File: config.mk
export PLATFORM = ihp-sg13g2
export DESIGN_NAME = axi_rd_arbiter
export DESIGN_NICKNAME = d
export VERILOG_FILES = /design/src/rtl/axi_rd_arbiter.sv
export SDC_FILE = /design/constraint.sdc
export NUM_CORES = 1
export LEC_CHECK = 0
export BUFFER_PORTS_ARGS = -buffer_cell sg13g2_buf_2
export CORE_ASPECT_RATIO = 1.1
export CORE_MARGIN = 35
export CORE_UTILIZATION = 35
export DETAILED_ROUTE_END_ITERATION = 7
export PLACE_DENSITY = 0.81
export SLEW_MARGIN = 20
export SYNTH_ARGS = -nofsm -noshare
export SYNTH_HDL_FRONTEND = slang
export SYNTH_SLANG_ARGS = --single-unit
File: constraint.sdc
create_clock -name aclk -period 1.2 [get_ports aclk]
set_input_delay 0.06 -clock aclk [delete_from_list [all_inputs] [get_ports aclk]]
set_output_delay 0.06 -clock aclk [all_outputs]
set_load 0.01 [all_outputs]
File: src/rtl/axi_rd_arbiter.sv
// Two-master AXI read arbiter: round-robin AR grant locked until handshake,
// per-master outstanding-burst limit, R beats routed back by the ID MSB.
module axi_rd_arbiter #(
    parameter int AXI_ID_W   = 4,
    parameter int AXI_DATA_W = 32,
    parameter int MAX_OSTD   = 4
) (
    input  logic                  aclk,
    input  logic                  areset,

    input  logic                  m0_arvalid,
    output logic                  m0_arready,
    input  logic [AXI_ID_W-1:0]   m0_arid,
    input  logic [3:0]            m0_arlen,
    output logic                  m0_rvalid,
    input  logic                  m0_rready,
    output logic [AXI_ID_W-1:0]   m0_rid,
    output logic [1:0]            m0_rresp,
    output logic [AXI_DATA_W-1:0] m0_rdata,
    output logic                  m0_rlast,

    input  logic                  m1_arvalid,
    output logic                  m1_arready,
    input  logic [AXI_ID_W-1:0]   m1_arid,
    input  logic [3:0]            m1_arlen,
    output logic                  m1_rvalid,
    input  logic                  m1_rready,
    output logic [AXI_ID_W-1:0]   m1_rid,
    output logic [1:0]            m1_rresp,
    output logic [AXI_DATA_W-1:0] m1_rdata,
    output logic                  m1_rlast,

    output logic                  s_arvalid,
    input  logic                  s_arready,
    output logic [AXI_ID_W:0]     s_arid,
    output logic [3:0]            s_arlen,
    input  logic                  s_rvalid,
    output logic                  s_rready,
    input  logic [AXI_ID_W:0]     s_rid,
    input  logic [1:0]            s_rresp,
    input  logic [AXI_DATA_W-1:0] s_rdata,
    input  logic                  s_rlast,

    output logic                  err_unexp_r
);

    localparam int               CNT_W   = $clog2(MAX_OSTD) + 1;
    localparam logic [CNT_W-1:0] MAX_CNT = CNT_W'(MAX_OSTD);

    typedef enum logic [1:0] {
        IDLE  = 2'd0,
        LOCK0 = 2'd1,
        LOCK1 = 2'd2
    } state_e;

    state_e           state_q, state_d;
    logic             rr_ptr_q, rr_ptr_d;
    logic [CNT_W-1:0] ost_cnt_q [2];
    logic [CNT_W-1:0] ost_cnt_d [2];
    logic             err_unexp_r_q, err_unexp_r_d;

    logic [1:0] elig;
    logic [1:0] ar_grant;
    logic [1:0] r_sel_n;
    logic [1:0] ost_inc;
    logic [1:0] ost_dec;
    logic       ar_hs;
    logic       r_hs;
    logic       r_sel;

    // AR side: outputs decode from the registered grant, so IDLE drives nothing.
    always_comb begin
        elig[0]     = m0_arvalid && (ost_cnt_q[0] < MAX_CNT);
        elig[1]     = m1_arvalid && (ost_cnt_q[1] < MAX_CNT);
        ar_grant[0] = (state_q == LOCK0);
        ar_grant[1] = (state_q == LOCK1);
        s_arvalid   = (ar_grant[0] & m0_arvalid) | (ar_grant[1] & m1_arvalid);
        m0_arready  = ar_grant[0] & s_arready;
        m1_arready  = ar_grant[1] & s_arready;
        s_arid      = ar_grant[1] ? {1'b1, m1_arid} : {1'b0, m0_arid};
        s_arlen     = ar_grant[1] ? m1_arlen : m0_arlen;
        ar_hs       = s_arvalid & s_arready;
    end

    always_comb begin
        r_sel     = s_rid[AXI_ID_W];
        r_sel_n   = {r_sel, ~r_sel};
        m0_rvalid = s_rvalid & ~r_sel;
        m1_rvalid = s_rvalid & r_sel;
        s_rready  = r_sel ? m1_rready : m0_rready;
        m0_rid    = s_rid[AXI_ID_W-1:0];
        m1_rid    = s_rid[AXI_ID_W-1:0];
        m0_rresp  = s_rresp;
        m1_rresp  = s_rresp;
        m0_rdata  = s_rdata;
        m1_rdata  = s_rdata;
        m0_rlast  = s_rlast;
        m1_rlast  = s_rlast;
        r_hs      = s_rvalid & s_rready;
    end

    always_comb begin
        state_d       = state_q;
        rr_ptr_d      = rr_ptr_q;
        err_unexp_r_d = err_unexp_r_q;
        ost_inc       = ar_grant & {2{ar_hs}};
        ost_dec       = r_sel_n & {2{r_hs & s_rlast}};

        unique case (state_q)
            IDLE: begin
                if (elig == 2'b11) state_d = rr_ptr_q ? LOCK1 : LOCK0;
                else if (elig[0])  state_d = LOCK0;
                else if (elig[1])  state_d = LOCK1;
            end
            LOCK0: begin
                if (ar_hs) begin
                    state_d  = IDLE;
                    rr_ptr_d = 1'b1;
                end
            end
            LOCK1: begin
                if (ar_hs) begin
                    state_d  = IDLE;
                    rr_ptr_d = 1'b0;
                end
            end
            default: state_d = IDLE;
        endcase

        // A beat for a master with nothing outstanding flags an error and never wraps the count.
        for (int n = 0; n < 2; n++) begin
            ost_cnt_d[n] = ost_cnt_q[n];
            if (ost_inc[n] && !ost_dec[n])
                ost_cnt_d[n] = ost_cnt_q[n] + CNT_W'(1);
            else if (ost_dec[n] && !ost_inc[n] && (ost_cnt_q[n] != '0))
                ost_cnt_d[n] = ost_cnt_q[n] - CNT_W'(1);
            if (r_hs && r_sel_n[n] && (ost_cnt_q[n] == '0))
                err_unexp_r_d = 1'b1;
        end
    end

    // NOTE: state uses non-blocking assignments so every flop samples pre-edge values.
    always_ff @(posedge aclk or posedge areset) begin
        if (areset) begin
            state_q       <= IDLE;
            rr_ptr_q      <= 1'b0;
            ost_cnt_q[0]  <= '0;
            ost_cnt_q[1]  <= '0;
            err_unexp_r_q <= 1'b0;
        end else begin
            state_q       <= state_d;
            rr_ptr_q      <= rr_ptr_d;
            ost_cnt_q[0]  <= ost_cnt_d[0];
            ost_cnt_q[1]  <= ost_cnt_d[1];
            err_unexp_r_q <= err_unexp_r_d;
        end
    end

    assign err_unexp_r = err_unexp_r_q;

endmodule

# Yosys cells after proc, flatten, opt, wreduce, memory -nomap -nowiden
# Cells that the tools add are included.
# totals
n_memories	0
wordCells	77
register_bits	10
inputBits	64
out_inout_bits	94
rom_bits	0
mem_bits_rw	0
latch_bits	0
# classes
n_div	0
bitwise_logic	13
reduce_logical	28
shift	0
mul	0
n_eq_ne	7
magnitude_cmp	2
n_mux	18
add_sub_neg	4
# op_table
cell	count
logical AND 1 bit	12
two-way mux 3 bit	4
two-way mux 2 bit	5
AND 1 bit	9
nonzero test 2 bit	4
adder 3 x 1 -> 3 bit, second input constant	2
logical NOT 3 bit	2
less-than comparator 3 bit, second input constant	2
!= test 2 x 1 -> 1 bit, second input constant	3
nonzero test 3 bit	2
subtractor 3 x 1 -> 3 bit, second input constant	2
two-way mux 1 bit	5
two-way mux 5 bit	1
AND 2 bit	2
equality test 2 bit, second input constant	2
logical NOT 1 bit	4
two-way mux 4 bit	1
!= test 4 bit, second input constant	1
case mux 2 bit (2 select lines)	1
AND reduction 3 bit	1
equality test 2 x 1 -> 1 bit, second input constant	1
logical NOT 2 bit	1
case mux 1 bit (2 select lines)	1
AND reduction 2 bit	1
3 further kinds	3

# Longest topological paths before layout
# Gate-level depths: netlist of run 1.
# depth
depth_word	10
ltp_mapped	5
mapped_depth_nobuf	5

# Worst setup path before layout of run 1
# OpenSTA, ideal clock, no wires.
# synth_path
path_kind	register -> register
start	register state_q[0]
end	register ost_cnt_q[5] in the netlist's numbering
arrival_ns	0.736
period_less_slack_ns	0.871
stages_incl_launch_ff	5
n_path_buf	0
setup_time_ns	0.135
t_required_ns	1.065
setup_slack_ns	0.329
cell_sequence	dfrbpq_1 > nor2b_1 > nor2b_2 > a21oi_1 > nor4_2
# synth_via
elab_chain_len	9
word_cells_on_any_way	13
cone_classes	eq/ne (2); mux (1); bitwise (5); reduce/logical (5)
# synth_rtl
item	line	text
start: declaration	56	state_e state_q, state_d;
start signal: assignment	151	state_q <= state_d;
equality test 2 x 1 -> 1 bit / equality test 2 bit (equally long branches)	75, 76	
AND 1 bit	77	s_arvalid = (ar_grant[0] & m0_arvalid) | (ar_grant[1] & m1_arvalid);
bitwise OR 1 bit	77	
AND 1 bit	82	ar_hs = s_arvalid & s_arready;
AND 2 bit (*)	106	ost_inc = ar_grant & {2{ar_hs}};
logical NOT 1 bit	135	else if (ost_dec[n] && !ost_inc[n] && (ost_cnt_q[n] != '0))
logical AND 1 bit (2 in series)	135	
nonzero test 2 bit (no line)	-	
end: declaration	58	logic [CNT_W-1:0] ost_cnt_q [2];
# Every way passes the cells marked *; elsewhere a longest branch is shown, timed or not.
# A chain may end at the register's enable or synchronous reset.

# Worst setup path in the final report of run 1
# layout_path
start	register state_q[0]
end	output s_arid[1]
# layout_via
elab_chain_len	2
# layout_rtl
item	line	text
equality test 2 bit	76	ar_grant[1] = (state_q == LOCK1);
two-way mux 5 bit	80	s_arid = ar_grant[1] ? {1'b1, m1_arid} : {1'b0, m0_arid};
end: declaration	35	output logic [AXI_ID_W:0] s_arid,
# Every way passes these cells.

==> results of run 1 <==
[Yosys cell counts (all sizes together)]
| master | count |
|---|---|
| buf | 81 |
| dfrbpq | 10 |
| inv | 9 |
| mux2 | 9 |
| a21oi | 7 |
| nand4 | 7 |
| nor2 | 7 |
| nand2 | 6 |
| o21ai | 5 |
| a22oi | 4 |
| and2 | 4 |
| and4 | 4 |
| nand2b | 4 |
| nand3b | 4 |
| nor2b | 4 |
| nor3 | 3 |
| nor4 | 3 |
| nand3 | 1 |
| or2 | 1 |
| or3 | 1 |
| or4 | 1 |
| xnor2 | 1 |
[state kept, by name, indices dropped and copies added, names as in the netlist]
name / count
err_unexp_r: 1
state_q: 2
rr_ptr_q: 1
ost_cnt_q: 6
[kinds of logic (layout without fill, tap and decap cells)]
family	Yosys count	in the layout
AO/OA/AOI/OAI	16	16
XOR/XNOR	1	1
buffers and inverters	90	59
flip-flops	10	10
multiplexers	9	9
AND/OR/NAND/NOR	50	50
[tightest hold or removal path: stages]
cell and delay (ps):
buf_2 90, nand2_1 60, o21ai_1 50
[worst paths after layout]
path	end	slack (ps)	cells after the start
hold reg to reg	err_unexp_r	280	2
min in group asynchronous	err_unexp_r	130	2
setup reg to reg	ost_cnt_q[5]	200	4
hold / removal	err_unexp_r	120	3
max in group asynchronous	ost_cnt_q[1]	770	3
setup / recovery	s_arid[1]	120	4
[metrics by stage]
| step | cells | utilization, % |
|---|---|---|
| detailed placement | 142 | 33.6 |
| finish | 145 | 34.4 |
| global placement | 142 | 33.6 |
| floorplan | 176 | - |
| CTS | 145 | 34.4 |
| global route | 145 | 34.4 |
[final cells by class]
type / instances / area (sq um)
sequential: 10 / 490
multi-input combinational: 76 / 855
clock buffer: 3 / 43.5
fill: 369 / 3550
inverter: 9 / 54.4
timing repair buffer: 47 / 419
[power groups by stage]
stage               Clock, mW  Combinational, mW  Sequential [mW]
floorplan                   0              0.510            0.646
global route            0.184              0.649            0.685
detailed placement          0              0.600            0.682
CTS                     0.170              0.601            0.676
global placement            0              0.591            0.677
finish                  0.165              0.595            0.678
[per-layer routing]
| layer | part of all wire [%] | up-vias | routed length, um |
|---|---|---|---|
| Metal4 | 5.0 | 0 | 227 |
| Metal1 | - | 455 | - |
| Metal2 | 51 | 400 | 2330 |
| Metal3 | 44 | 50 | 1980 |
| Metal5 | 0 | - | 0 |
==> flow_summary.ini, run 1 <==
[floorplanning]
die_w_um = 142
start_util_pct = 36.9
ios = 158
nWellTaps = 0
die_h_um = 149
dieArea_sq_um = 21200
rows = 20
core_area_sq_um = 5410

[power_and_ir_drop]
pwr-share-comb_pct = 41.4
total_power_mw = 1.44
p_per_area_nw_per_um2 = 772
swShare_pct = 30.5
switching_power_mw = 0.439
sequentialPowerShare_pct = 47.1
internal-power_mw = 0.998
power_frac_clock_pct = 11.5
p_leak_nw = 228
ir_worst_vdd_uv = 4390

[timing]
fin_skew_ps = 2.34
rsz0062_at_grt = false
hold_viol = 0
fin_ws_ps = 119
drv_fanout = 0
tns_ps = 0
fin_crit_sh_pct = 90.1
fin_crit_ps = 1080
relSlewSlack_pct = 87.9
setup_violations = 0
whs_ps = 119
max_freq_ghz = 0.925
tightest_slew_ps = 303
drv_slew = 0

[yosys]
syn_area_sq_um = 1990
synth_xor_area_share_pct = 0.728
synth_comb_area_leader = buffers and inverters
yosys.area.top_type = buf_1
yosys.area.top_type_share_pct = 29.1
yosysWarningCount = 1
ys_seq_elements = 10
seq_area_frac_synth_pct = 24.6
ys_top_cells_by_area = buf_1 (29%), dfrbpq_1 (25%), mux2_1 (7.3%)
synth_simple_gate_area_share_pct = 26.2
synth_area_per_cell_sq_um = 11.3
yosysUniqueCellTypes = 30
synth_compound_gate_area_share_pct = 7.64
synthCells = 176
synth_fp_nets = 240
muxShareOfSynthArea_pct = 8.28

[worst_setup_path]
worstPathMaxFanout = 7
cp-startpoint = state_q[0]
critPathKind = flip-flop to output pin
path_cells = nand2b_2, buf_1, mux2_1, buf_2
slowest_stage = dfrbpq_1
path_buf_inv = 2
reg2reg_from = state_q[0]
required_ps = 1140
cp_top_family = buffers and inverters
max_stage_delay_ps = 220
crit_path_end_kind = output pin
worst_ep_arrival_time_ps = 1020
worstSetupStartpointType = flip-flop

[worst_hold_path]
min_path_type = input port to flip-flop
hp-start = s_rvalid

[clock_tree]
ctsHoldBuffers = 0
cts_setup_buffers = 0
clk_pin_slew_ps = 40
cts-buffers-inserted = 3
clockBufferDepth = 2
cts_root_buf = buf_4
cts_resized = 0
cts_tree = built
clock_latency_ps = 170
htreeDepth = 1
cts_sinks = 10

[run]
cap_violations = 0

[placed_design]
postPlaceCellArea_sq_um = 1820
post-dp-hpwl_mm = 3.91
io_buffers = 43
gp_congestion = 0.527
place_ws_ps = 208

[cells_and_area]
diodes = 0
layout_common_cells = buf_2 (43), dfrbpq_1 (10), inv_1 (8), mux2_1 (8)
fin_area_sq_um = 1860
drive_gt1_share_pct = 36.6
synthToLayoutAreaGrowth_pct = -6.64
layout.nets = 211
final_common_cell = buf_2

[global_route]
metal3_usage_pct = 4.74
grt_max_degree = 9
grt_first_pass_wirelength_mm = 6.29
grt_pass1_vias = 883
grt_overflow = 0
use_metal2_pct = 6.20
track_usage_pct = 2.85
busiest_layer = Metal2
antenna_found_initial = 0
grt_use_metal4_pct = 0.663

[run_status]
status = complete, no violations

[routing]
firstDrtPassIters = 4
drc = 0
wirelength_mm = 4.54
antenna_left = 0
via_per_inst = 6.24
wire_per_inst_um = 31.3
vias = 905
drt_iter0_markers = 31
Note: power is estimated with default switching activity, not from simulation.
==> inputs of run 2 (changes only) <==
--- a/config.mk
+++ b/config.mk
@@ -12,4 +12,5 @@
 export DETAILED_ROUTE_END_ITERATION = 7
 export PLACE_DENSITY = 0.81
+export RECOVER_POWER = 50
 export SLEW_MARGIN = 20
 export SYNTH_ARGS = -nofsm -noshare
==> constraint.sdc (replaced) <==
create_clock -name aclk -period 1.2 [get_ports aclk]
set_input_delay 0.24 -clock aclk [delete_from_list [all_inputs] [get_ports aclk]]
set_output_delay 0.24 -clock aclk [all_outputs]
set_load 0.01 [all_outputs]
==> run 2 against run 1 <==
Net effect:
- clock skew grew 1.2 ps
- non-clock buffer count increased by 3
- core utilization grew 0.57 points
- maximum frequency is 4.1% lower
- clock power is 3% lower
- sequential share of layout area shrank 0.33 points
- global-route usage rose by 0.13 points
- first-iteration DRC count is 81% higher
- sequential power down 1%
- register-to-register slack better by 20 ps
- routed wire length up 1.6%
- die area unchanged
==> flow_summary.ini, run 2 (synthesis results as in run 1) <==
[run_status]
status = complete, no violations

[power_and_ir_drop]
pwr-share-comb_pct = 42.9
ir_worst_vdd_uv = 5730
p_per_area_nw_per_um2 = 769
internal-power_mw = 1.02
swShare_pct = 29.9
p_leak_nw = 228
power_frac_clock_pct = 11.0
sequentialPowerShare_pct = 46.1
switching_power_mw = 0.434

[clock_tree]
clock_latency_ps = 170
ctsHoldBuffers = 0
cts_tree = built
clockBufferDepth = 2
cts_sinks = 10
clk_pin_slew_ps = 40
cts_root_buf = buf_4
cts-buffers-inserted = 3
htreeDepth = 1

[worst_setup_path]
required_ps = 960
reg2reg_from = state_q[0]
cp-startpoint = state_q[1]
crit_path_end_kind = output pin
rrSetupSlack_ps = 220
timing.rr.end = ost_cnt_q[5]
critPathKind = flip-flop to output pin
crit_end = s_arid[1]
worst_ep_arrival_time_ps = 890
worstPathMaxFanout = 7
reg2regPathDepth = 4
worstSetupStartpointType = flip-flop

[cells_and_area]
regMostFlops = ost_cnt_q
nFillCells = 365
diodes = 0
regArea_sq_um = 492
largest_register_ffs = 6
multi_input_area_sq_um = 855
drive_gt1_share_pct = 37.2
layout_common_cells = buf_2 (43), dfrbpq_1 (9), inv_1 (8), mux2_1 (8)
synthToLayoutAreaGrowth_pct = -5.10
final_common_cell = buf_2
layout.nets = 214
largestRegisters = ost_cnt_q x6, state_q x2

[timing]
rsz0062_at_grt = false
tns_ps = 0
fin_crit_sh_pct = 93.9
hold_viol = 0
tightest_slew_ps = 285
drv_slew = 0
fin_skew_ps = 3.50
fin_ws_ps = 73.2
relSlewSlack_pct = 88.6
drv_fanout = 0
setup_violations = 0
max_freq_ghz = 0.887
fin_crit_ps = 1130

[routing]
drc = 0
wire_per_inst_um = 31.1
wirelength_mm = 4.61
via_per_inst = 6.07
drt_iter0_markers = 56
firstDrtPassIters = 4
vias = 899
antenna_left = 0

[placed_design]
place_ws_ps = 110
post-dp-hpwl_mm = 3.96
io_buffers = 43
gp_congestion = 0.530

[global_route]
track_usage_pct = 2.98
grt_first_pass_wirelength_mm = 6.59
grt_max_degree = 9
antenna_found_initial = 0
grt_overflow = 0
grt_pass1_vias = 929

[floorplanning]
nWellTaps = 0
die_w_um = 142
core_area_sq_um = 5410
start_util_pct = 36.9
die_h_um = 149
ios = 158
dieArea_sq_um = 21200
rows = 20

[worst_hold_path]
min_path_type = flip-flop to flip-flop

[run]
cap_violations = 0
## run 2: worst min-delay path by stage
| stage | start | end | cells past startpoint |
|---|---|---|---|
| after global placement | state_q[0] | state_q[1] | 1 |
| after global routing | state_q[0] | state_q[1] | 1 |
| after floorplan | state_q[0] | state_q[1] | 1 |
| after detailed placement | err_unexp_r | err_unexp_r | 2 |
| after CTS | s_rvalid | err_unexp_r | 3 |
| final | state_q[0] | state_q[1] | 1 |
## run 2: critical path, cell delays in order (launching register included)
cell and delay, ps:
dfrbpq_1 240, nand2b_2 130, buf_4 130, mux2_1 140
buf_2 90
## run 2: final cells by class
type | count | share of cell area (%)
clock buffer | 3 | 2.30
inverter | 9 | 2.88
multi-input combinational | 76 | 45.2
sequential | 10 | 26.0
timing repair buffer | 50 | 23.7
## run 2: timing repair
action                                  in CTS  in global routing
setup buffers                                0                  2
gates resized for setup                      1                  2
endpoints found under the setup margin       6                  7
pin swaps                                    0                  0
## run 2: per-layer routing
metal / track usage [%] / up-vias / routed length [um]
Metal1: - / 460 / -
Metal2: 6.99 / 379 / 2380
Metal3: 4.59 / 60 / 1920
Metal4: 0.663 / 0 / 315
Metal5: 0 / - / 0
## run 2: per-stage QoR
| step | utilization, % | cells | hold slack [ps] | cell area, sq um | total power [mW] |
|---|---|---|---|---|---|
| after floorplan | - | 176 | 255 | 1990 | 1.16 |
| after global placement | 33.8 | 143 | 264 | 1830 | 1.26 |
| after detailed placement | 33.8 | 143 | 274 | 1830 | 1.28 |
| after CTS | 34.6 | 146 | 285 | 1870 | 1.44 |
| after global routing | 35.0 | 148 | 285 | 1890 | 1.55 |
| final | 35.0 | 148 | 272 | 1890 | 1.45 |
## run 2: power by group through the flow
stage	sequential, mW	clock, mW	combinational (mW)
floorplan	0.646	0	0.510
global placement	0.669	0	0.592
detailed placement	0.674	0	0.604
CTS	0.669	0.165	0.610
global route	0.682	0.179	0.690
finish	0.671	0.160	0.624
==> inputs of run 3 (changes only) <==
Settings changed: ABC_AREA set to 1, CORE_UTILIZATION 35 to 36, PLACE_DENSITY 0.81 to 0.83, REMOVE_ABC_BUFFERS set to 1.
==> run 3 against run 2 <==
Net effect:
- global-route usage increased by 1.4 points
- die area down 0.71%
- largest cell class unchanged
- routed wire length increased by 61%
- maximum frequency down 1.9%
- non-clock buffer count fell by 5
- combinational power grew 12%
==> flow_summary.ini, run 3 <==
[cells_and_area]
largest_register_ffs = 6
regMostFlops = ost_cnt_q
layout_common_cells = buf_2 (43), nand2_1 (25), nand2_2 (12)
drive_gt1_share_pct = 43.6
largestRegisters = ost_cnt_q x6, state_q x2
layout.nets = 222
diodes = 0
fin_area_sq_um = 1890
final_common_cell = buf_2
synthToLayoutAreaGrowth_pct = -6.64

[power_and_ir_drop]
swShare_pct = 32.1
p_leak_nw = 224
pwr-share-comb_pct = 44.9
p_per_area_nw_per_um2 = 822
power_frac_clock_pct = 10.2
total_power_mw = 1.55
internal-power_mw = 1.05
sequentialPowerShare_pct = 44.9
switching_power_mw = 0.498
ir_worst_vdd_uv = 12900

[worst_setup_path]
worstPathMaxFanout = 8
worst_ep_arrival_time_ps = 910
required_ps = 960
worstSetupStartpointType = flip-flop
critPathKind = flip-flop to output pin
crit_path_end_kind = output pin

[timing]
drv_slew = 0
fin_crit_sh_pct = 95.7
tns_ps = 0
tightest_slew_ps = 213
fin_ws_ps = 51.3
rsz0062_at_grt = false
relSlewSlack_pct = 91.5
fin_crit_ps = 1150
hold_viol = 0
max_freq_ghz = 0.871
setup_violations = 0
drv_fanout = 0
fin_skew_ps = 2.93

[clock_tree]
ctsHoldBuffers = 0
clockBufferDepth = 2
cts_root_buf = buf_4
clk_pin_slew_ps = 40
htreeDepth = 1
cts_setup_buffers = 0
cts-buffers-inserted = 3
cts_resized = 0
cts_tree = built
clock_latency_ps = 170
cts_sinks = 10

[floorplanning]
die_w_um = 141
rows = 20
die_h_um = 149
core_area_sq_um = 5370
dieArea_sq_um = 21000
start_util_pct = 37.7
nWellTaps = 0
ios = 158

[worst_hold_path]
min_path_type = input port to flip-flop

[global_route]
grt_pass1_vias = 1103
antenna_found_initial = 0
grt_first_pass_wirelength_mm = 9.12
track_usage_pct = 4.37
grt_overflow = 0
grt_max_degree = 9

[routing]
wirelength_mm = 7.43
drt_iter0_markers = 24
via_per_inst = 6.68
wire_per_inst_um = 47.6
wl_metal3_mm = 4.00
drc = 0
wl_metal4_um = 138
antenna_left = 0
vias = 1042
firstDrtPassIters = 4
wl_metal2_mm = 2.14

[yosys]
yosys.area.top_type_share_pct = 28.0
ys_top_cells_by_area = buf_1 (28%), dfrbpq_1 (24%), nand2_1 (9.0%)
yosysMostFrequentCell = buf_1
synthCells = 187
seq_area_frac_synth_pct = 24.2
yosys.area.top_type = buf_1
synthFlopType = dfrbpq_1
synth_area_per_cell_sq_um = 10.8
ys_seq_elements = 10
synth_common_cells = buf_1 (78), nand2_1 (25), nand2_2 (12)
yosysWarningCount = 1
yosysUniqueCellTypes = 22
syn_area_sq_um = 2020

[placed_design]
gp_congestion = 0.603
post-dp-hpwl_mm = 6.42
io_buffers = 43
place_ws_ps = 123
postPlaceCellArea_sq_um = 1840

[run]
cap_violations = 0

[run_status]
status = complete, no violations
## run 3: cell types whose count changed after synthesis, sizes merged, moves of 3 or more
cell    delta
and2       -4
nor4       -3
inv        +6
and4       -4
nand3     +10
nand3b     -4
nand2     +31
a22oi      -4
nor3       -3
a21oi      -3
nand4      -5
## run 3: area by class of cell
class                   instances  area (sq um)
inverters                      15           103
flip-flops and latches         10           490
clock buffers                   3          43.5
fillers                       380          3480
multi-input cells              83           840
repair buffers                 45           412
## run 3: final timing paths
| check | from | to | slack (ps) | cells after the start |
|---|---|---|---|---|
| worst max-delay path | state_q[0] | s_arid[2] | 50 | 5 |
| worst min-delay path | s_arready | rr_ptr_q | 290 | 3 |
| worst min register to register | ost_cnt_q[3] | ost_cnt_q[3] | 290 | 1 |
| worst max register to register | state_q[0] | ost_cnt_q[5] | 210 | 8 |
| max in group asynchronous | areset | ost_cnt_q[3] | 620 | 3 |
| min in group asynchronous | areset | state_q[0] | 300 | 2 |
## run 3: layer usage
layer / vias to the layer above / global-route usage, % / part of all wire [%]
Metal5: - / 2.62 / 16
Metal4: 71 / 0.0644 / 1.9
Metal3: 61 / 8.96 / 54
Metal2: 459 / 5.06 / 29
Metal1: 451 / - / -
## run 3: cell families (layout without fill, tap and decap cells)
group / after synthesis / count (layout) / synth area share (%)
buf+inv: 94 / 63 / 34.3
compound gates: 10 / 10 / 5.38
xor+xnor: 3 / 3 / 2.15
flops: 10 / 10 / 24.2
simple gates: 62 / 62 / 26.8
mux: 8 / 8 / 7.17
## run 3: per-stage QoR
step	hold WS, ps	util, %	instances
floorplan	266	-	108
global placement	277	34.3	153
detailed placement	281	34.3	153
CTS	287	35.1	156
global route	293	35.2	156
finish	291	35.2	156
## run 3: critical path, cell delays in order (launching register included)
cell      delay [ps]
dfrbpq_1         220
inv_4             40
nand2_2           60
buf_4            140
mux2_1           170
buf_2             90
## run 3: power groups by stage
stage | logic, mW | registers, mW | clock network, mW
6_report | 0.697 | 0.697 | 0.159
2_1_floorplan | 0.481 | 0.685 | 0
3_5_place_dp | 0.691 | 0.701 | 0
5_1_grt | 0.763 | 0.708 | 0.177
3_3_place_gp | 0.680 | 0.699 | 0
4_1_cts | 0.692 | 0.699 | 0.163
